File: src/rtl/nn_layer_sequencer.sv
// Control FSM for the shared MAC datapath: two fully-connected layers, one neuron
// at a time, then argmax of the output scores onto digit_out/valid_out.
module nn_layer_sequencer #(
  parameter int N0      = 784,
  parameter int H1      = 32,
  parameter int OUT     = 10,
  parameter int MAC_LAT = 2,
  parameter int AW      = 15
) (
  input  logic              clk,
  input  logic              reset,
  input  logic              start,
  input  logic              abort,
  input  logic signed [31:0] acc_in,
  output logic              busy,
  output logic              layer_sel,
  output logic [9:0]        in_addr,
  output logic [AW-1:0]     w_addr,
  output logic              mac_clr,
  output logic              mac_en,
  output logic              wr_en,
  output logic [4:0]        wr_addr,
  output logic [3:0]        digit_out,
  output logic              valid_out
);

  localparam logic [9:0] L0_I_LAST = 10'(N0 - 1);
  localparam logic [9:0] L1_I_LAST = 10'(H1 - 1);
  localparam logic [4:0] L0_N_LAST = 5'(H1 - 1);
  localparam logic [4:0] L1_N_LAST = 5'(OUT - 1);
  localparam int         DW        = (MAC_LAT > 1) ? $clog2(MAC_LAT) : 1;
  localparam logic [DW-1:0] D_LAST = DW'((MAC_LAT > 0) ? MAC_LAT - 1 : 0);

  typedef enum logic [2:0] {S_IDLE, S_CLR, S_MAC, S_DRAIN, S_WRITE} state_t;

  state_t             r_state;
  logic               r_busy, r_layer_sel, r_mac_clr, r_mac_en, r_wr_en, r_valid;
  logic [9:0]         r_in_addr, r_i;
  logic [AW-1:0]      r_w_addr, r_wptr;
  logic [4:0]         r_wr_addr, r_n;
  logic [3:0]         r_digit, r_idx;
  logic [DW-1:0]      r_drain;
  logic signed [31:0] r_best;

  logic       w_better;
  logic [9:0] w_i_last;
  logic [4:0] w_n_last;

  assign w_better = (r_n == 5'd0) || (acc_in > r_best);
  assign w_i_last = r_layer_sel ? L1_I_LAST : L0_I_LAST;
  assign w_n_last = r_layer_sel ? L1_N_LAST : L0_N_LAST;

  // Weights of both layers are stored back to back, so one running pointer
  // walks the whole ROM in order across all neurons.
  always_ff @(posedge clk) begin
    if (reset) begin
      r_state     <= S_IDLE;
      r_busy      <= 1'b0;
      r_layer_sel <= 1'b0;
      r_mac_clr   <= 1'b0;
      r_mac_en    <= 1'b0;
      r_wr_en     <= 1'b0;
      r_valid     <= 1'b0;
      r_in_addr   <= '0;
      r_i         <= '0;
      r_w_addr    <= '0;
      r_wptr      <= '0;
      r_wr_addr   <= '0;
      r_n         <= '0;
      r_digit     <= '0;
      r_idx       <= '0;
      r_drain     <= '0;
      r_best      <= '0;
    end else if (abort && r_state != S_IDLE) begin
      r_state     <= S_IDLE;
      r_busy      <= 1'b0;
      r_layer_sel <= 1'b0;
      r_mac_clr   <= 1'b0;
      r_mac_en    <= 1'b0;
      r_wr_en     <= 1'b0;
      r_in_addr   <= '0;
      r_w_addr    <= '0;
      r_wr_addr   <= '0;
    end else begin
      r_mac_clr <= 1'b0;
      r_mac_en  <= 1'b0;
      r_wr_en   <= 1'b0;
      r_in_addr <= '0;
      r_w_addr  <= '0;
      r_wr_addr <= '0;
      case (r_state)
        S_IDLE: begin
          if (start && !abort) begin
            r_state     <= S_CLR;
            r_busy      <= 1'b1;
            r_layer_sel <= 1'b0;
            r_n         <= '0;
            r_wptr      <= '0;
            r_valid     <= 1'b0;
            r_mac_clr   <= 1'b1;
          end
        end
        S_CLR: begin
          r_i       <= '0;
          r_state   <= S_MAC;
          r_mac_en  <= 1'b1;
          r_in_addr <= '0;
          r_w_addr  <= r_wptr;
        end
        S_MAC: begin
          r_wptr <= r_wptr + AW'(1);
          if (r_i == w_i_last) begin
            if (MAC_LAT == 0) begin
              r_state   <= S_WRITE;
              r_wr_en   <= 1'b1;
              r_wr_addr <= r_n;
            end else begin
              r_state <= S_DRAIN;
              r_drain <= '0;
            end
          end else begin
            r_i       <= r_i + 10'd1;
            r_mac_en  <= 1'b1;
            r_in_addr <= r_i + 10'd1;
            r_w_addr  <= r_wptr + AW'(1);
          end
        end
        S_DRAIN: begin
          if (r_drain == D_LAST) begin
            r_state   <= S_WRITE;
            r_wr_en   <= 1'b1;
            r_wr_addr <= r_n;
          end else begin
            r_drain <= r_drain + DW'(1);
          end
        end
        S_WRITE: begin
          if (r_layer_sel && w_better) begin
            r_best <= acc_in;
            r_idx  <= r_n[3:0];
          end
          if (r_n != w_n_last) begin
            r_n       <= r_n + 5'd1;
            r_state   <= S_CLR;
            r_mac_clr <= 1'b1;
          end else if (!r_layer_sel) begin
            r_layer_sel <= 1'b1;
            r_n         <= '0;
            r_state     <= S_CLR;
            r_mac_clr   <= 1'b1;
          end else begin
            // Last output neuron: fold its own score into the final decision.
            r_digit     <= w_better ? r_n[3:0] : r_idx;
            r_valid     <= 1'b1;
            r_busy      <= 1'b0;
            r_layer_sel <= 1'b0;
            r_state     <= S_IDLE;
          end
        end
        default: r_state <= S_IDLE;
      endcase
    end
  end

  assign busy      = r_busy;
  assign layer_sel = r_layer_sel;
  assign in_addr   = r_in_addr;
  assign w_addr    = r_w_addr;
  assign mac_clr   = r_mac_clr;
  assign mac_en    = r_mac_en;
  assign wr_en     = r_wr_en;
  assign wr_addr   = r_wr_addr;
  assign digit_out = r_digit;
  assign valid_out = r_valid;

endmodule

File: config.mk
export PLATFORM = asap7
export DESIGN_NAME = nn_layer_sequencer
export DESIGN_NICKNAME = d
export VERILOG_FILES = /design/src/rtl/nn_layer_sequencer.sv
export SDC_FILE = /design/constraint.sdc
export NUM_CORES = 1
export LEC_CHECK = 0
export BUFFER_PORTS_ARGS = -buffer_cell BUFx4_ASAP7_75t_R
export CAP_MARGIN = 20
export CORE_MARGIN = 2.5
export CORE_UTILIZATION = 49
export CORNER = TC
export DETAILED_ROUTE_END_ITERATION = 12
export GPL_ROUTABILITY_DRIVEN = 0
export GPL_TIMING_DRIVEN = 0
export PLACE_DENSITY = 0.79
export SYNTH_ARGS = -nofsm -noshare
export SYNTH_HDL_FRONTEND = slang
export SYNTH_SLANG_ARGS = --single-unit
File: constraint.sdc
# times in ps, capacitances in fF
create_clock -name clk -period 456 [get_ports clk]
set_clock_uncertainty 10 [all_clocks]
set_input_delay 68.4 -clock clk [delete_from_list [all_inputs] [get_ports clk]]
set_output_delay 68.4 -clock clk [all_outputs]
set_load 1 [all_outputs]
File: asap7_excerpts/config.mk
# From asap7/config.mk (excerpt)
# A value set with ?= is a default, which the design's own settings replace.
export DONT_USE_CELLS          = *x1p*_ASAP7* *xp*_ASAP7*
export DONT_USE_CELLS          += SDF* ICG*
export IO_PLACER_H             ?= M4
export IO_PLACER_V             ?= M5
export PLACE_DENSITY ?= 0.60
export MIN_ROUTING_LAYER       ?= M2
export MIN_CLK_ROUTING_LAYER   ?= M4
export MAX_ROUTING_LAYER       ?= M7
File: asap7_excerpts/tech.lef
# From asap7/lef/asap7_tech_1x_201209.lef (excerpt)
LAYER M2
  TYPE ROUTING ;
  DIRECTION HORIZONTAL ;
  WIDTH 0.018 ;
  PITCH 0.045 0.036 ;
END M2
LAYER M3
  TYPE ROUTING ;
  DIRECTION VERTICAL ;
  PITCH 0.036 ;
  WIDTH 0.018 ;
END M3
LAYER M4
  TYPE ROUTING ;
  DIRECTION HORIZONTAL ;
  PITCH 0.048 ;
  WIDTH 0.024 ;
END M4
LAYER M5
  TYPE ROUTING ;
  DIRECTION VERTICAL ;
  PITCH 0.048 ;
  WIDTH 0.024 ;
END M5
LAYER M6
  TYPE ROUTING ;
  DIRECTION HORIZONTAL ;
  PITCH 0.064 ;
  WIDTH 0.032 ;
END M6
LAYER M7
  TYPE ROUTING ;
  DIRECTION VERTICAL ;
  PITCH 0.064 ;
  WIDTH 0.032 ;
  TYPE ROUTING ;
  DIRECTION VERTICAL ;
END M7
# From asap7/lef/asap7sc7p5t_28_R_1x_220121a.lef (excerpt)
SITE asap7sc7p5t
  CLASS CORE ;
  SIZE 0.054 BY 0.270 ;
END asap7sc7p5t
File: asap7_excerpts/setRC.tcl
# From asap7/setRC.tcl (excerpt)
# kohm/um and fF/um, for estimates until the routed wires are extracted.
set_layer_rc -layer M2 -resistance 4.62311E-02 -capacitance 1.84542E-01
set_layer_rc -layer M3 -resistance 3.63251E-02 -capacitance 1.53955E-01
set_layer_rc -layer M4 -resistance 2.03083E-02 -capacitance 1.89434E-01
set_layer_rc -layer M5 -resistance 1.93005E-02 -capacitance 1.71593E-01
set_layer_rc -layer M6 -resistance 1.18619E-02 -capacitance 1.76146E-01
set_layer_rc -layer M7 -resistance 1.25311E-02 -capacitance 1.47030E-01
set_wire_rc -signal -resistance 3.23151E-02 -capacitance 1.73323E-01
set_wire_rc -clock -resistance 5.13971E-02 -capacitance 1.44549E-01
File: asap7_excerpts/cells.lib
/* Excerpt of the cell library that the flow read, with its values unchanged. Cells: for some kinds
   of gate, the type with the most total area after synthesis of the first run. Some cells of the
   worst setup path after layout of the first run are included. Delay tables are given for some arcs
   of that path. Of an arc's conditions, only those that set its delay on the path are kept. All
   files have the units and conditions of the first. Everything else is left out. */
/* asap7/lib/NLDM/asap7sc7p5t_AO_RVT_TT_nldm_211120.lib.gz */
library (asap7sc7p5t_AO_RVT_TT_nldm_211120) {
  delay_model : table_lookup;
  capacitive_load_unit (1,ff);
  leakage_power_unit : "1pW";
  time_unit : "1ps";
  voltage_unit : "1V";
  nom_temperature : 25;
  nom_voltage : 0.7;
  operating_conditions (PVT_0P7V_25C) {
    process : 1;
    temperature : 25;
    voltage : 0.7;
  }
  lu_table_template (delay_template_7x7_x1) {
    variable_1 : input_net_transition;
    variable_2 : total_output_net_capacitance;
  }
  cell (AOI221x1_ASAP7_75t_R) {
    area : 0.20412;
    leakage_power () {
      value : 109.734;
    }
    pin (Y) {
      direction : output;
      function : "(!A1 * !B1 * !C) + (!A1 * !B2 * !C) + (!A2 * !B1 * !C) + (!A2 * !B2 * !C)";
      timing () {
        related_pin : "A2";
        timing_sense : negative_unate;
        timing_type : combinational;
        when : "(A1 * !B1 * !B2 * !C)";
        cell_fall (delay_template_7x7_x1) {
          index_1 ("5, 10, 20, 40, 80, 160, 320");
          index_2 ("0.72, 1.44, 2.88, 5.76, 11.52, 23.04, 46.08");
          values ( \
            "15.5109, 19.8886, 28.3713, 44.9646, 77.8242, 143.344, 274.077", \
            "16.6583, 21.0322, 29.5401, 46.1086, 78.9995, 144.497, 275.232", \
            "18.9935, 23.3884, 31.8487, 48.5626, 81.3626, 146.802, 277.485", \
            "23.2723, 28.0131, 36.7472, 53.3576, 86.2412, 151.75, 282.313", \
            "29.9169, 35.5549, 45.2785, 63.1044, 95.6017, 161.276, 292.042", \
            "39.6821, 46.9004, 58.7018, 79.3849, 115.203, 181.345, 311.35", \
            "53.9847, 63.181, 78.6385, 104.366, 147.184, 219.635, 351.024" \
          );
        }
      }
    }
    pin (A1) {
      direction : input;
      capacitance : 0.882277;
      rise_capacitance : 0.86557;
      fall_capacitance : 0.882277;
    }
    pin (A2) {
      direction : input;
      capacitance : 0.835462;
      rise_capacitance : 0.826787;
      fall_capacitance : 0.835462;
    }
    pin (B1) {
      direction : input;
      capacitance : 0.88196;
      rise_capacitance : 0.869518;
      fall_capacitance : 0.88196;
    }
    pin (B2) {
      direction : input;
      capacitance : 0.841105;
      rise_capacitance : 0.8349;
      fall_capacitance : 0.841105;
    }
    pin (C) {
      direction : input;
      capacitance : 0.869254;
      rise_capacitance : 0.869254;
      fall_capacitance : 0.868518;
    }
  }
}
/* asap7/lib/NLDM/asap7sc7p5t_SEQ_RVT_TT_nldm_220123.lib */
library (asap7sc7p5t_SEQ_RVT_TT_nldm_220123) {
  lu_table_template (delay_template_7x7) {
    variable_1 : input_net_transition;
    variable_2 : total_output_net_capacitance;
  }
  cell (DFFHQNx1_ASAP7_75t_R) {
    area : 0.2916;
    leakage_power () {
      value : 229.737;
    }
    pin (QN) {
      direction : output;
      function : "IQN";
      timing () {
        related_pin : "CLK";
        timing_sense : non_unate;
        timing_type : rising_edge;
        cell_rise (delay_template_7x7) {
          index_1 ("5, 10, 20, 40, 80, 160, 320");
          index_2 ("0.72, 1.44, 2.88, 5.76, 11.52, 23.04, 46.08");
          values ( \
            "46.8856, 51.7585, 59.6949, 73.0025, 96.6372, 142.289, 233.065", \
            "48.6113, 53.4897, 61.4278, 74.7336, 98.3684, 144.016, 234.801", \
            "51.8696, 56.7494, 64.6866, 77.9935, 101.628, 147.28, 238.056", \
            "57.2704, 62.1524, 70.0953, 83.3979, 107.046, 152.682, 243.462", \
            "64.7174, 69.5804, 77.5282, 90.8352, 114.478, 160.117, 250.894", \
            "74.8327, 79.7006, 87.6505, 100.964, 124.6, 170.263, 261.046", \
            "88.0252, 92.9301, 100.866, 114.184, 137.832, 183.475, 274.383" \
          );
        }
      }
    }
    pin (CLK) {
      direction : input;
      capacitance : 0.474736;
      rise_capacitance : 0.474467;
      fall_capacitance : 0.474736;
    }
    pin (D) {
      direction : input;
      capacitance : 0.558822;
      rise_capacitance : 0.558822;
      fall_capacitance : 0.555706;
    }
    ff (IQN,IQNN) {
      clocked_on : "CLK";
      next_state : "!D";
    }
  }
}
/* asap7/lib/NLDM/asap7sc7p5t_SIMPLE_RVT_TT_nldm_211120.lib.gz */
library (asap7sc7p5t_SIMPLE_RVT_TT_nldm_211120) {
  lu_table_template (delay_template_7x7_x1) {
    variable_1 : input_net_transition;
    variable_2 : total_output_net_capacitance;
  }
  cell (NAND2x1_ASAP7_75t_R) {
    area : 0.08748;
    leakage_power () {
      value : 91.2355;
    }
    pin (Y) {
      direction : output;
      function : "(!A) + (!B)";
    }
    pin (A) {
      direction : input;
      capacitance : 0.990183;
      rise_capacitance : 0.990183;
      fall_capacitance : 0.953971;
    }
    pin (B) {
      direction : input;
      capacitance : 0.990331;
      rise_capacitance : 0.988843;
      fall_capacitance : 0.990331;
    }
  }
  cell (NOR2x1_ASAP7_75t_R) {
    area : 0.08748;
    leakage_power () {
      value : 82.0628;
    }
    pin (Y) {
      direction : output;
      function : "(!A * !B)";
    }
    pin (A) {
      direction : input;
      capacitance : 1.00136;
      rise_capacitance : 0.963743;
      fall_capacitance : 1.00136;
    }
    pin (B) {
      direction : input;
      capacitance : 1.01718;
      rise_capacitance : 1.01718;
      fall_capacitance : 1.01471;
    }
  }
  cell (OR4x1_ASAP7_75t_R) {
    area : 0.10206;
    pin (Y) {
      direction : output;
      function : "(A) + (B) + (C) + (D)";
      timing () {
        related_pin : "C";
        timing_sense : positive_unate;
        timing_type : combinational;
        cell_fall (delay_template_7x7_x1) {
          index_1 ("5, 10, 20, 40, 80, 160, 320");
          index_2 ("0.72, 1.44, 2.88, 5.76, 11.52, 23.04, 46.08");
          values ( \
            "35.9731, 40.037, 46.6531, 57.6871, 77.3839, 115.103, 189.812", \
            "37.0221, 41.0928, 47.6996, 58.7343, 78.4318, 116.153, 190.878", \
            "39.0437, 43.1296, 49.7185, 60.7637, 80.4681, 118.192, 192.902", \
            "42.902, 46.9748, 53.553, 64.5761, 84.3151, 121.999, 196.723", \
            "48.9047, 53.1594, 59.9944, 71.2785, 91.1183, 128.847, 203.599", \
            "57.799, 62.252, 69.3914, 80.9664, 101.113, 139.253, 214.079", \
            "72.4638, 77.395, 85.0351, 97.0847, 117.632, 155.857, 231.049" \
          );
        }
      }
    }
    pin (A) {
      direction : input;
      capacitance : 0.596175;
      rise_capacitance : 0.596175;
      fall_capacitance : 0.592498;
    }
    pin (B) {
      direction : input;
      capacitance : 0.551855;
      rise_capacitance : 0.541074;
      fall_capacitance : 0.551855;
    }
    pin (C) {
      direction : input;
      capacitance : 0.547777;
      rise_capacitance : 0.537029;
      fall_capacitance : 0.547777;
    }
    pin (D) {
      direction : input;
      capacitance : 0.567232;
      rise_capacitance : 0.554792;
      fall_capacitance : 0.567232;
    }
  }
  cell (XOR2x2_ASAP7_75t_R) {
    area : 0.16038;
    leakage_power () {
      value : 239.295;
    }
    pin (Y) {
      direction : output;
      function : "(A * !B) + (!A * B)";
    }
    pin (A) {
      direction : input;
      capacitance : 0.920837;
      rise_capacitance : 0.839147;
      fall_capacitance : 0.920837;
    }
    pin (B) {
      direction : input;
      capacitance : 0.972031;
      rise_capacitance : 0.972031;
      fall_capacitance : 0.964337;
    }
  }
}
== Yosys cells after proc, flatten, opt, wreduce, memory -nomap -nowiden ==
Cells that the tools add are included.

* Logic and storage cells: 105
* Register bits: 110
* Input bits: 36

* Reduce and logical (&&, ||, !) cells: 26
* Multiplexer cells: 39
* Order comparisons: 1
* Equality and inequality tests: 13
* Bitwise logic cells: 5
* Add/sub/neg operators: 4

{| class="wikitable"
|+ Operator list
! cell !! count
|-
| case mux 15 bit (2 select lines) || 2
|-
| > comparator 32 bit || 1
|-
| 2-to-1 mux 15 bit || 2
|-
| 2-to-1 mux 10 bit || 2
|-
| 2-to-1 mux 5 bit || 4
|-
| case mux 10 bit (2 select lines) || 1
|-
| AND reduction 3 bit || 6
|-
| 2-to-1 mux 1 bit || 16
|-
| adder 15 x 1 -> 15 bit, second input constant || 1
|-
| case mux 3 bit (5 select lines) || 1
|-
| inequality test 2 bit, second input constant || 6
|-
| case mux 1 bit (2 select lines) || 6
|-
| AND reduction 4 bit || 3
|-
| adder 10 x 1 -> 10 bit, second input constant || 1
|-
| equality test 10 bit || 1
|-
| case mux 5 bit (2 select lines) || 1
|-
| 2-to-1 mux 3 bit || 3
|-
| nonzero test 2 bit || 4
|-
| OR reduction 4 bit || 2
|-
| equality test 3 x 2 -> 1 bit, second input constant || 2
|-
| adder 5 x 1 -> 5 bit, second input constant || 1
|-
| zero test 5 bit || 1
|-
| inequality test 5 bit || 1
|-
| NOT 1 bit || 5
|-
| other kinds (13) || 15
|}

== Logic depth before layout (Yosys ltp) ==
Gate-level depths: netlist of the first run.

* Word-level depth: 4
* Mapped depth: 10
* Depth with buffers taken out: 7

== Least setup slack after synthesis of the first run ==
Ideal clock, no wire load.

* Path type: input-to-reg
* Start: input port acc_in[13]
* End: register r_best[10]
* Stages on the path: 10
* Slack: 78.8 ps
* Path buffers: 3
* Data arrival time: 346.6 ps
* Setup time: 20.6 ps
* Cell sequence: XOR2x2 AND5x1 OA211x2 AO222x2 AO221x1 BUFx6f AO21x1 BUFx3 BUFx3 AOI221x1

* Longest elaborated chain between the ends: 4

{| class="wikitable"
|+ RTL lines
! what !! RTL line !! source
|-
| from (decl) || 14 || <nowiki>input logic signed [31:0] acc_in,</nowiki>
|-
| > comparator 32 bit || 49 || <nowiki>assign w_better = (r_n == 5'd0) || (acc_in > r_best);</nowiki>
|-
| logical OR 1 bit || 49 ||
|-
| logical AND 1 bit || 138 || <nowiki>if (r_layer_sel && w_better) begin</nowiki>
|-
| AND reduction 3 bit (no source line) || n/a ||
|-
| to (signal assigned) || 139 || <nowiki>r_best <= acc_in;</nowiki>
|-
| to (decl) || 43 || <nowiki>logic signed [31:0] r_best;</nowiki>
|}

No other way between the ends.
A chain may end at the register's enable or synchronous reset.

== Worst setup path in the final report of the first run ==
* Start: register r_best[20]
* End: register r_best[27]

* Longest elaborated chain between the ends: 4

{| class="wikitable"
|+ RTL lines
! what !! RTL line
|-
| > comparator 32 bit || 49
|-
| logical OR 1 bit || 49
|-
| logical AND 1 bit || 138
|-
| AND reduction 3 bit (no source line) || n/a
|}

No other way between the ends.

== Use of the excerpt's cells after synthesis of the first run ==
{| class="wikitable"
|+ Cells by type
! cell type !! count !! area of all instances (µm²)
|-
| DFFHQNx1 || 110 || 32.076
|-
| AOI221x1 || 35 || 7.144
|-
| NOR2x1 || 69 || 6.036
|-
| NAND2x1 || 39 || 3.412
|-
| XOR2x2 || 21 || 3.368
|-
| OR4x1 || 19 || 1.939
|-
| other types (29) || 399 || 37.587
|-
| all cells || 692 || 91.562
|}

== Cell delays on the worst setup path of the routed design of the first run ==
Loads are pin plus wire capacitance. Wire resistance can move a delay away from a plain table lookup.

* Path type: reg-to-reg
* Clock arrival at the launching flip-flop: 69.5 ps

{| class="wikitable"
|+ Arc by arc
! cell type !! arc !! edges !! input wire delay (ps) !! input transition (ps) !! load capacitance (fF) !! cell delay (ps) !! arrival at the output (ps)
|-
| DFFHQNx1 || CLK to QN || rise to rise || 0.0 || 33.5 || 3.31 || 70.3 || 139.7
|-
| XNOR2x2 || B to Y || rise to fall || 0.1 || 41.4 || 1.03 || 41.3 || 181.2
|-
| OR4x1 || C to Y || fall to fall || 0.1 || 10.6 || 3.66 || 50.5 || 231.7
|-
| OR5x1 || D to Y || fall to fall || 0.7 || 35.6 || 1.11 || 53.0 || 285.4
|-
| OA31x2 || A1 to Y || fall to fall || 0.1 || 19.0 || 5.54 || 35.6 || 321.1
|-
| AND2x2 || B to Y || fall to fall || 0.9 || 28.6 || 1.03 || 26.2 || 348.3
|-
| AOI22x1 || B1 to Y || fall to rise || 0.1 || 8.8 || 10.28 || 49.9 || 398.2
|-
| BUFx6f || A to Y || rise to rise || 1.9 || 101.7 || 9.94 || 39.3 || 439.4
|-
| AOI221x1 || A2 to Y || rise to fall || 1.7 || 22.6 || 0.66 || 19.2 || 460.3
|}

* Data arrival time: 460.3 ps
* Required time: 507.2 ps
* Slack: 46.9 ps

==> results.sh, run 1 <==
export IMPL_status="finished, final reports clean"
export IMPL_p_int_uw=400.9
export IMPL_p_clk_share_pct=25.5
export IMPL_cts_tree="done"
export IMPL_numPortBuffers=74
export IMPL_crit_start="r_best[20]"
export IMPL_leakagePower_uw=0.09406
export IMPL_cap_viol_max_count=0
export IMPL_cp_arrival_ps=460
export IMPL_synth_distinct_cells=35
export IMPL_clock_latency_ps=70
export IMPL_max_slew_worst_pin_slew_ps=101.7
export IMPL_wl_m2_um=703
export IMPL_grt_max_degree=20
export IMPL_r2r_end="r_best[27]"
export IMPL_wl_um=1842
export IMPL_top_layer="M5"
export IMPL_cts_buffers_inserted=9
export IMPL_wl_m3_um=891
export IMPL_clock_path_buffers=2
export IMPL_fin_crit_sh_pct=89.71
export IMPL_die_h_um=18.67
export IMPL_final_hold_viol_count=0
export IMPL_hold_buffers=0
export IMPL_clock_fmax_mhz=2444
export IMPL_whs_ps=21.23
export IMPL_fillers=837
export IMPL_core_area_um2=180.0
export IMPL_ir_drop_v=0.001903
export IMPL_critPathMaxFanout=10
export IMPL_antenna_cells=0
export IMPL_ios=76
export IMPL_antenna_left=0
export IMPL_slew_violations=0
export IMPL_r2r_slack_ps=47
export IMPL_syn_area_um2=91.56
export IMPL_p_sw_uw=189.4
export IMPL_wire_per_inst_um=2.096
export IMPL_startpoint_type="register"
export IMPL_first_global_vias=5879
export IMPL_htree_levels=3
export IMPL_fin_nets=813
export IMPL_grt_total_usage_pct=6.290
export IMPL_start_util_pct=50.86
export IMPL_drc=0
export IMPL_p_per_area_nw_per_um2=5691
export IMPL_std_cell_rows=49
export IMPL_power_frac_seq_pct=50.5
export IMPL_yosysWarnings=1
export IMPL_instances_no_fill=879
export IMPL_fin_setup_tns_ps=0
export IMPL_power_share_combinational_pct=24.0
export IMPL_crit_required_ps=507
export IMPL_ys_ff_latch=110
export IMPL_root_buffer="BUFx4"
export IMPL_vias=6371
export IMPL_post_cts_setup_buffer_count=0
export IMPL_drt_iter0_markers=196
export IMPL_setup_viol_count_final=0
export IMPL_rsz0062_at_grt="false"
export IMPL_relSlewSlack_pct=68.21
export IMPL_cts_resized=0
export IMPL_dp_cells=864
export IMPL_first_pass_iters=3
export IMPL_r2r_worst_path_cells=8
export IMPL_clock_sinks=110
export IMPL_hpwlAfterDp_um=1412
export IMPL_routed_via_density=7.248
export IMPL_fin_crit_ps=409.1
export IMPL_wl_m4_um=190
export IMPL_final_core_util_pct=57.62
export IMPL_dpl_worst_slack_ps=33.01
export IMPL_synthFlopType="DFFHQNx1"
export IMPL_worst_slack_ps=46.90
export IMPL_worstSetupPathType="register to register"
export IMPL_avgSynthCellArea_um2=0.1323
export IMPL_synth_fp_nets=728
export IMPL_cp_end_kind="register"
export IMPL_die_area_um2=348.5
export IMPL_die_w_um=18.67
export IMPL_ys_async_sr_fraction_pct=0
export IMPL_area_delta_synth_final_pct=13.30
export IMPL_drive_gt1_share_pct=34.83
export IMPL_reg2reg_from="r_best[20]"
export IMPL_grt_ovfl_total=0
export IMPL_ys_seq_area_share_pct=35.03
export IMPL_grt_first_pass_wirelength_um=2904
export IMPL_critPathCapture="r_best[27]"
export IMPL_synthCells=692
export IMPL_clkTransAtPathRegs_ps=35
export IMPL_switching_share_pct=32.08
export IMPL_hold_path_class="input port to register"
## layer usage
metal | vias up | track usage, %
M4 | 51 | 2.730
M1 | 2582 | -
M5 | 0 | 1.760
M6 | 0 | 0
M7 | - | 0
M2 | 3427 | 13.48
M3 | 311 | 12.59
## state kept, by name, indices dropped and copies added (netlist names), 3 cells and up
| signal | cells |
|---|---|
| wr_addr | 5 |
| r_i | 10 |
| r_n | 5 |
| r_state | 3 |
| digit_out | 4 |
| in_addr | 10 |
| r_idx | 4 |
| r_best | 32 |
| r_wptr | 15 |
| w_addr | 15 |
## stage by stage
| step | cell area [µm²] | total power (µW) |
|---|---|---|
| after floorplan | 91.56 | 420.1 |
| after global placement | 102.0 | 450.1 |
| after detailed placement | 102.0 | 452.4 |
| after CTS | 103.7 | 590.8 |
| after global routing | 103.7 | 604.8 |
| final | 103.7 | 590.4 |
## how the worst min path moves through the flow
stage / startpoint / to / slack (ps) / depth (start not counted)
floorplan: valid_out / valid_out / 41 / 1
global placement: valid_out / valid_out / 43 / 1
detailed placement: valid_out / valid_out / 44 / 1
global route: acc_in[7] / r_best[7] / 19 / 3
finish: acc_in[16] / r_best[16] / 21 / 3
CTS: acc_in[11] / r_best[11] / 21 / 3
## cells in the final DEF (no fill, tap or decap), types with 6 or more instances in the layout
| master | n |
|---|---|
| DFFHQNx1 | 110 |
| BUFx4 | 83 |
| INVx1 | 76 |
| NOR2x1 | 69 |
| NAND2x1 | 39 |
| AOI221x1 | 35 |
| BUFx2 | 34 |
| AO21x1 | 34 |
| OR3x1 | 31 |
| AND2x2 | 27 |
| OA21x2 | 24 |
| AND3x1 | 22 |
| XOR2x2 | 21 |
| OA211x2 | 20 |
| OR2x2 | 19 |
| OR4x1 | 19 |
| XNOR2x2 | 19 |
| AOI21x1 | 18 |
| AND4x1 | 10 |
| AO221x1 | 7 |
| AO22x1 | 7 |
| OAI22x1 | 7 |
| AOI211x1 | 6 |
| OAI21x1 | 6 |
## kinds of logic (layout without fill, tap and decap cells)
kind of cell / count (synthesis) / count (layout) / share of synthesized area, %
AND/OR/NAND/NOR: 247 / 247 / 24.55
AO/OA/AOI/OAI: 176 / 176 / 25.96
buffers and inverters: 119 / 208 / 7.452
flip-flops: 110 / 110 / 35.03
XOR/XNOR: 40 / 40 / 7.006
## power groups by stage
stage               sequential [µW]  clock (µW)  combinational, µW
global placement                311           0                139
finish                          298         150                142
floorplan                       311           0                109
global route                    299         159                147
detailed placement              311           0                141
CTS                             298         151                141
## synthesized netlist by cell type, types with 2 or more instances
cell type,count,area [µm²]
OR4x1,19,1.939
BUFx6f,4,0.5832
XNOR2x2,19,3.047
OA22x2,5,0.7290
AO21x1,34,2.974
OA31x2,3,0.6561
AOI211x1,6,1.050
OAI22x1,7,1.021
OAI21x1,6,0.6998
NOR2x1,69,6.036
AND2x2,27,2.362
NAND3x1,2,0.3208
OR2x2,19,1.662
BUFx3,5,0.4374
AND3x1,22,1.925
AOI21x1,18,2.100
AO22x1,7,0.9185
XOR2x2,21,3.368
DFFHQNx1,110,32.08
AOI221x1,35,7.144
AND4x1,10,1.021
OA21x2,24,2.449
OA211x2,20,2.333
OR3x1,31,2.712
BUFx2,34,2.479
OR5x1,3,0.3499
AND5x1,5,0.5832
AO221x1,7,1.021
INVx1,76,3.324
NAND2x1,39,3.412
## worst max-delay path: stages, from the launching register on
cell and delay, ps:
DFFHQNx1 70, XNOR2x2 41, OR4x1 50, OR5x1 53, OA31x2 36, AND2x2 26, AOI22x1 50, BUFx6f 39
AOI221x1 19
## cell type report
type	instances	area [µm²]	share of cell area [%]
Buffer	43	3.499	3.373
Multi-Input combinational cell	463	52.66	50.77
Tap cell	98	2.858	2.755
Clock inverter	6	0.8456	0.8152
Timing Repair Buffer	74	7.552	7.280
Sequential cell	110	32.08	30.92
Clock buffer	9	0.9185	0.8855
Inverter	76	3.324	3.204
(Power assumes the default switching activity.)
==> inputs of run 2 (changes only) <==
Settings changed: ABC_AREA set to 1.
==> run 2 against run 1 <==
  * Clock-buffer cell count increased by 2
  * Register-to-register slack better by 18 ps
  * Sequential share of layout area decreased by 3.7 points
==> results.sh, run 2 <==
export IMPL_worstSetupPathType="register to register"
export IMPL_crit_start="r_i[0]"
export IMPL_relSlewSlack_pct=66.95
export IMPL_antenna_left=0
export IMPL_grt_max_degree=21
export IMPL_top_register="r_best"
export IMPL_grt_ovfl_total=0
export IMPL_fin_nets=1005
export IMPL_wl_m2_um=727
export IMPL_fillers=1121
export IMPL_clock_fmax_mhz=2556
export IMPL_avgSynthCellArea_um2=0.1183
export IMPL_clock_path_buffers=2
export IMPL_p_per_area_nw_per_um2=5247
export IMPL_die_h_um=19.62
export IMPL_max_slew_worst_pin_slew_ps=105.8
export IMPL_total_power_uw=617.6
export IMPL_wl_m3_um=923
export IMPL_startpoint_type="register"
export IMPL_fin_crit_sh_pct=85.79
export IMPL_drt_iter0_markers=85
export IMPL_ys_ff_latch=110
export IMPL_wire_per_inst_um=1.730
export IMPL_yosysMostFrequentCell="INVx1"
export IMPL_root_buffer="BUFx4"
export IMPL_final_hold_viol_count=0
export IMPL_die_w_um=19.62
export IMPL_cts_tree="done"
export IMPL_grt_total_usage_pct=5.970
export IMPL_hold_path_class="input port to register"
export IMPL_setup_viol_count_final=0
export IMPL_cts_buffers_inserted=9
export IMPL_fin_crit_ps=391.2
export IMPL_routed_via_density=6.304
export IMPL_hold_buffers=0
export IMPL_syn_area_um2=104.7
export IMPL_status="finished, final reports clean"
export IMPL_vias=6808
export IMPL_synth_distinct_cells=30
export IMPL_clock_latency_ps=71
export IMPL_reg2reg_from="r_i[0]"
export IMPL_yosysWarnings=1
export IMPL_cts_resized=0
export IMPL_grt_first_pass_wirelength_um=3058
export IMPL_std_cell_rows=53
export IMPL_area_delta_synth_final_pct=12.44
export IMPL_synth_area_leaders="DFFHQNx1 31%, NOR2x1 11%, NAND2x1 8.0%"
export IMPL_die_area_um2=384.8
export IMPL_worst_slack_ps=64.78
export IMPL_first_global_vias=6599
export IMPL_critPathMaxFanout=10
export IMPL_drive_gt1_share_pct=29.57
export IMPL_synthFlopType="DFFHQNx1"
export IMPL_clkTransAtPathRegs_ps=35
export IMPL_start_util_pct=50.36
export IMPL_synth_area_leader_cell="DFFHQNx1"
export IMPL_hp_start="acc_in[1]"
export IMPL_core_area_um2=207.9
export IMPL_multi_input_area_um2=63.57
export IMPL_slew_violations=0
export IMPL_dpl_worst_slack_ps=51.85
export IMPL_dp_cells=1064
export IMPL_fin_setup_tns_ps=0
export IMPL_final_common_cell="INVx1"
export IMPL_final_cell_mix="150 x INVx1, 129 x NOR2x1, 110 x DFFHQNx1, 96 x NAND2x1, 82 x BUFx4"
export IMPL_instances_no_fill=1080
export IMPL_leakagePower_uw=0.1087
export IMPL_cp_end_kind="register"
export IMPL_drc=0
export IMPL_final_seq_area_um2=32.08
export IMPL_htree_levels=3
export IMPL_first_pass_iters=4
export IMPL_rsz0062_at_grt="false"
export IMPL_clock_sinks=110
export IMPL_synth_top_cells_by_count="150 x INVx1, 129 x NOR2x1, 110 x DFFHQNx1, 96 x NAND2x1, 64 x OAI21x1"
export IMPL_hpwlAfterDp_um=1489
export IMPL_ios=76
export IMPL_synthCells=885
export IMPL_ys_async_sr_fraction_pct=0
export IMPL_crit_required_ps=500
export IMPL_ir_drop_v=0.002324
export IMPL_whs_ps=14.82
export IMPL_wl_um=1868
export IMPL_r2r_slack_ps=65
export IMPL_largest_reg_flops=32
export IMPL_antenna_cells=0
export IMPL_ys_seq_area_share_pct=30.64
export IMPL_numPortBuffers=73
export IMPL_cp_arrival_ps=435
export IMPL_synth_fp_nets=921
export IMPL_wl_m4_um=165
export IMPL_cap_viol_max_count=0
export IMPL_synth_top_area_share_pct=30.64
export IMPL_post_cts_setup_buffer_count=0
-- run 2: cell families after synthesis --
family / count (synthesis) / synth area share (%)
buffers and inverters: 177 / 8.635
and+or+nand+nor: 360 / 32.73
xor gates and xnor gates: 55 / 8.440
DFF: 110 / 30.64
AOI/OAI and AO/OA: 183 / 19.55
-- run 2: worst paths after layout --
path | cells after the start | to
worst max-delay path | 9 | r_i[5]
worst min-delay path | 3 | r_best[1]
worst max register to register | 9 | r_i[5]
worst min register to register | 1 | valid_out
-- run 2: per-layer routing --
layer | part of all wire [%] | track usage (%)
M7 | 0 | 0
M4 | 8.8 | 2.517
M3 | 49 | 12.26
M6 | 0 | 0
M2 | 39 | 12.76
M5 | 2.7 | 1.353
-- run 2: cell type report --
cell class	count	share of cell area, %
well taps	106	2.626
flip-flops and latches	110	27.25
repair buffers	73	6.330
multi-input cells	598	54.01
clock buffers	11	1.214
plain buffers	23	1.908
inverters	154	5.772
clock inverters	5	0.8919
-- run 2: per-stage QoR --
stage,util [%],instance area [µm²]
floorplan,-,104.7
global placement,55.43,115.2
detailed placement,55.43,115.2
CTS,56.62,117.7
global route,56.62,117.7
finish,56.62,117.7
-- run 2: worst max-delay path, stage by stage (launching register included) --
cell      delay [ps]
DFFHQNx1          74
NOR2x1            26
AND3x1            43
NAND2x1           15
NOR2x1            42
NOR2x2            44
OAI21x1           53
BUFx6f            38
NAND2x1           13
AOI21x1           12
-- run 2: power breakdown --
part | internal (µW) | leakage (µW) | switching, µW
sequential | 298 | 0.0242 | 9.73
combinational | 54.2 | 0.0818 | 76.3
clock | 69.6 | 0.00277 | 109
==> inputs of run 3 (changes only) <==
--- a/config.mk
+++ b/config.mk
@@ -9,11 +9,13 @@
 export BUFFER_PORTS_ARGS = -buffer_cell BUFx4_ASAP7_75t_R
 export CAP_MARGIN = 20
+export CELL_PAD_IN_SITES_DETAIL_PLACEMENT = 1
+export CELL_PAD_IN_SITES_GLOBAL_PLACEMENT = 2
 export CORE_MARGIN = 2.5
-export CORE_UTILIZATION = 49
+export CORE_UTILIZATION = 39
 export CORNER = TC
 export DETAILED_ROUTE_END_ITERATION = 12
 export GPL_ROUTABILITY_DRIVEN = 0
 export GPL_TIMING_DRIVEN = 0
-export PLACE_DENSITY = 0.79
+export PLACE_DENSITY = 0.92
 export SYNTH_ARGS = -nofsm -noshare
 export SYNTH_HDL_FRONTEND = slang
==> constraint.sdc (replaced) <==
# times in ps, capacitances in fF
create_clock -name clk -period 456 [get_ports clk]
set_clock_uncertainty 10 [all_clocks]
set_input_delay 91.2 -clock clk [delete_from_list [all_inputs] [get_ports clk]]
set_output_delay 91.2 -clock clk [all_outputs]
set_load 1 [all_outputs]
==> run 3 against run 2 <==
  * Sequential power about the same
  * Clock-buffer cell count decreased by 2
  * Sequential share of layout area decreased by 0.13 points
  * Combinational power about the same
  * Worst hold slack improved by 20 ps
  * Global-route usage decreased by 0.38 points
  * Critical path depth unchanged
  * Clock power decreased by 3%
  * Design area increased by 0.48%
==> results.sh, run 3 (synthesized netlist as in run 2, its figures left out) <==
export IMPL_top_layer="M5"
export IMPL_root_buffer="BUFx4"
export IMPL_cp_end_kind="register"
export IMPL_dpl_cell_area_um2=115.6
export IMPL_clock_path_buffers=2
export IMPL_final_hold_viol_count=0
export IMPL_clock_latency_ps=73
export IMPL_routed_via_density=6.229
export IMPL_vias=6802
export IMPL_wl_m3_um=1052
export IMPL_ir_drop_v=0.001748
export IMPL_die_h_um=21.38
export IMPL_grt_total_usage_pct=5.595
export IMPL_hpwlAfterDp_um=1682
export IMPL_cts_buffers_inserted=9
export IMPL_first_global_vias=6796
export IMPL_die_area_um2=457.2
export IMPL_drt_iter0_markers=82
export IMPL_numPortBuffers=73
export IMPL_ios=76
export IMPL_fin_setup_tns_ps=0
export IMPL_clock_sinks=110
export IMPL_cp_arrival_ps=441
export IMPL_post_cts_setup_buffer_count=0
export IMPL_core_area_um2=259.8
export IMPL_max_slew_worst_pin_slew_ps=107.1
export IMPL_drive_gt1_share_pct=29.57
export IMPL_wl_m4_um=139
export IMPL_status="finished, final reports clean"
export IMPL_instances_no_fill=1092
export IMPL_total_power_uw=612.1
export IMPL_crit_required_ps=502
export IMPL_critPathMaxFanout=10
export IMPL_wl_um=2094
export IMPL_fillers=1754
export IMPL_dp_cells=1076
export IMPL_wire_per_inst_um=1.918
export IMPL_clock_fmax_mhz=2535
export IMPL_grt_max_degree=23
export IMPL_htree_levels=3
export IMPL_largest_reg_flops=32
export IMPL_top_register="r_best"
export IMPL_cts_tree="done"
export IMPL_wl_m2_um=850
export IMPL_rsz0062_at_grt="false"
export IMPL_startpoint_type="register"
export IMPL_leakagePower_uw=0.1084
export IMPL_fin_crit_sh_pct=86.52
export IMPL_relSlewSlack_pct=66.53
export IMPL_drc=0
export IMPL_fin_nets=1005
export IMPL_setup_viol_count_final=0
export IMPL_p_per_area_nw_per_um2=5175
export IMPL_final_common_cell="INVx1"
export IMPL_hold_buffers=0
export IMPL_worstSetupPathType="register to register"
export IMPL_grt_first_pass_wirelength_um=3323
export IMPL_stdcell_area_um2=118.3
export IMPL_antenna_left=0
export IMPL_area_delta_synth_final_pct=12.98
export IMPL_cts_resized=0
export IMPL_slew_violations=0
export IMPL_die_w_um=21.38
export IMPL_whs_ps=34.65
export IMPL_start_util_pct=40.30
export IMPL_hold_path_class="input port to register"
export IMPL_grt_ovfl_total=0
export IMPL_fin_crit_ps=394.5
export IMPL_antenna_cells=0
export IMPL_final_cell_mix="150 x INVx1, 129 x NOR2x1, 110 x DFFHQNx1, 96 x NAND2x1, 82 x BUFx4"
export IMPL_first_pass_iters=2
export IMPL_clkTransAtPathRegs_ps=41
export IMPL_cap_viol_max_count=0
export IMPL_std_cell_rows=59
-- run 3: metal layers --
layer	track usage (%)	vias up
M5	1.284	0
M1	-	2900
M3	11.78	170
M6	0	0
M4	2.084	60
M7	0	-
M2	11.83	3672
-- run 3: final timing paths --
| kind | startpoint | end | slack [ps] | depth (start not counted) |
|---|---|---|---|---|
| max reg2reg | r_i[0] | r_i[8] | 61 | 9 |
| max | r_i[0] | r_i[8] | 61 | 9 |
| min | acc_in[1] | r_best[1] | 35 | 3 |
| min reg2reg | valid_out | valid_out | 44 | 1 |
-- run 3: stage by stage --
stage                     setup slack [ps]  util, %
final                                61.47    45.53
after CTS                            59.63    45.53
after detailed placement             26.06    44.49
after floorplan                      82.70        -
after global placement               29.20    44.49
after global routing                 41.63    45.53
-- run 3: report_power, final --
group	leakage, µW	internal [µW]	total, µW	switching [µW]
Combinational	0.0818	54.2	131	76.6
Sequential	0.0242	298	308	9.81
Clock	0.00246	51.1	173	122
-- run 3: area by class of cell --
class / instances / area [µm²] / share of cell area (%)
buffer: 23 / 2.245 / 1.898
inverter: 154 / 6.794 / 5.745
tap: 118 / 3.441 / 2.909
clock buffer: 9 / 0.9185 / 0.7766
timing repair buffer: 73 / 7.450 / 6.299
multi-input combinational: 598 / 63.57 / 53.75
clock inverter: 7 / 1.779 / 1.504
sequential: 110 / 32.08 / 27.12
-- run 3: critical path: stages, from the launching register on --
cell and delay, ps:
DFFHQNx1 75, NOR2x1 25, AND3x1 43, NAND2x1 15
NOR2x1 43, NOR2x2 44, OAI21x1 52, BUFx6f 38
NAND2x1 13, AOI21x1 12
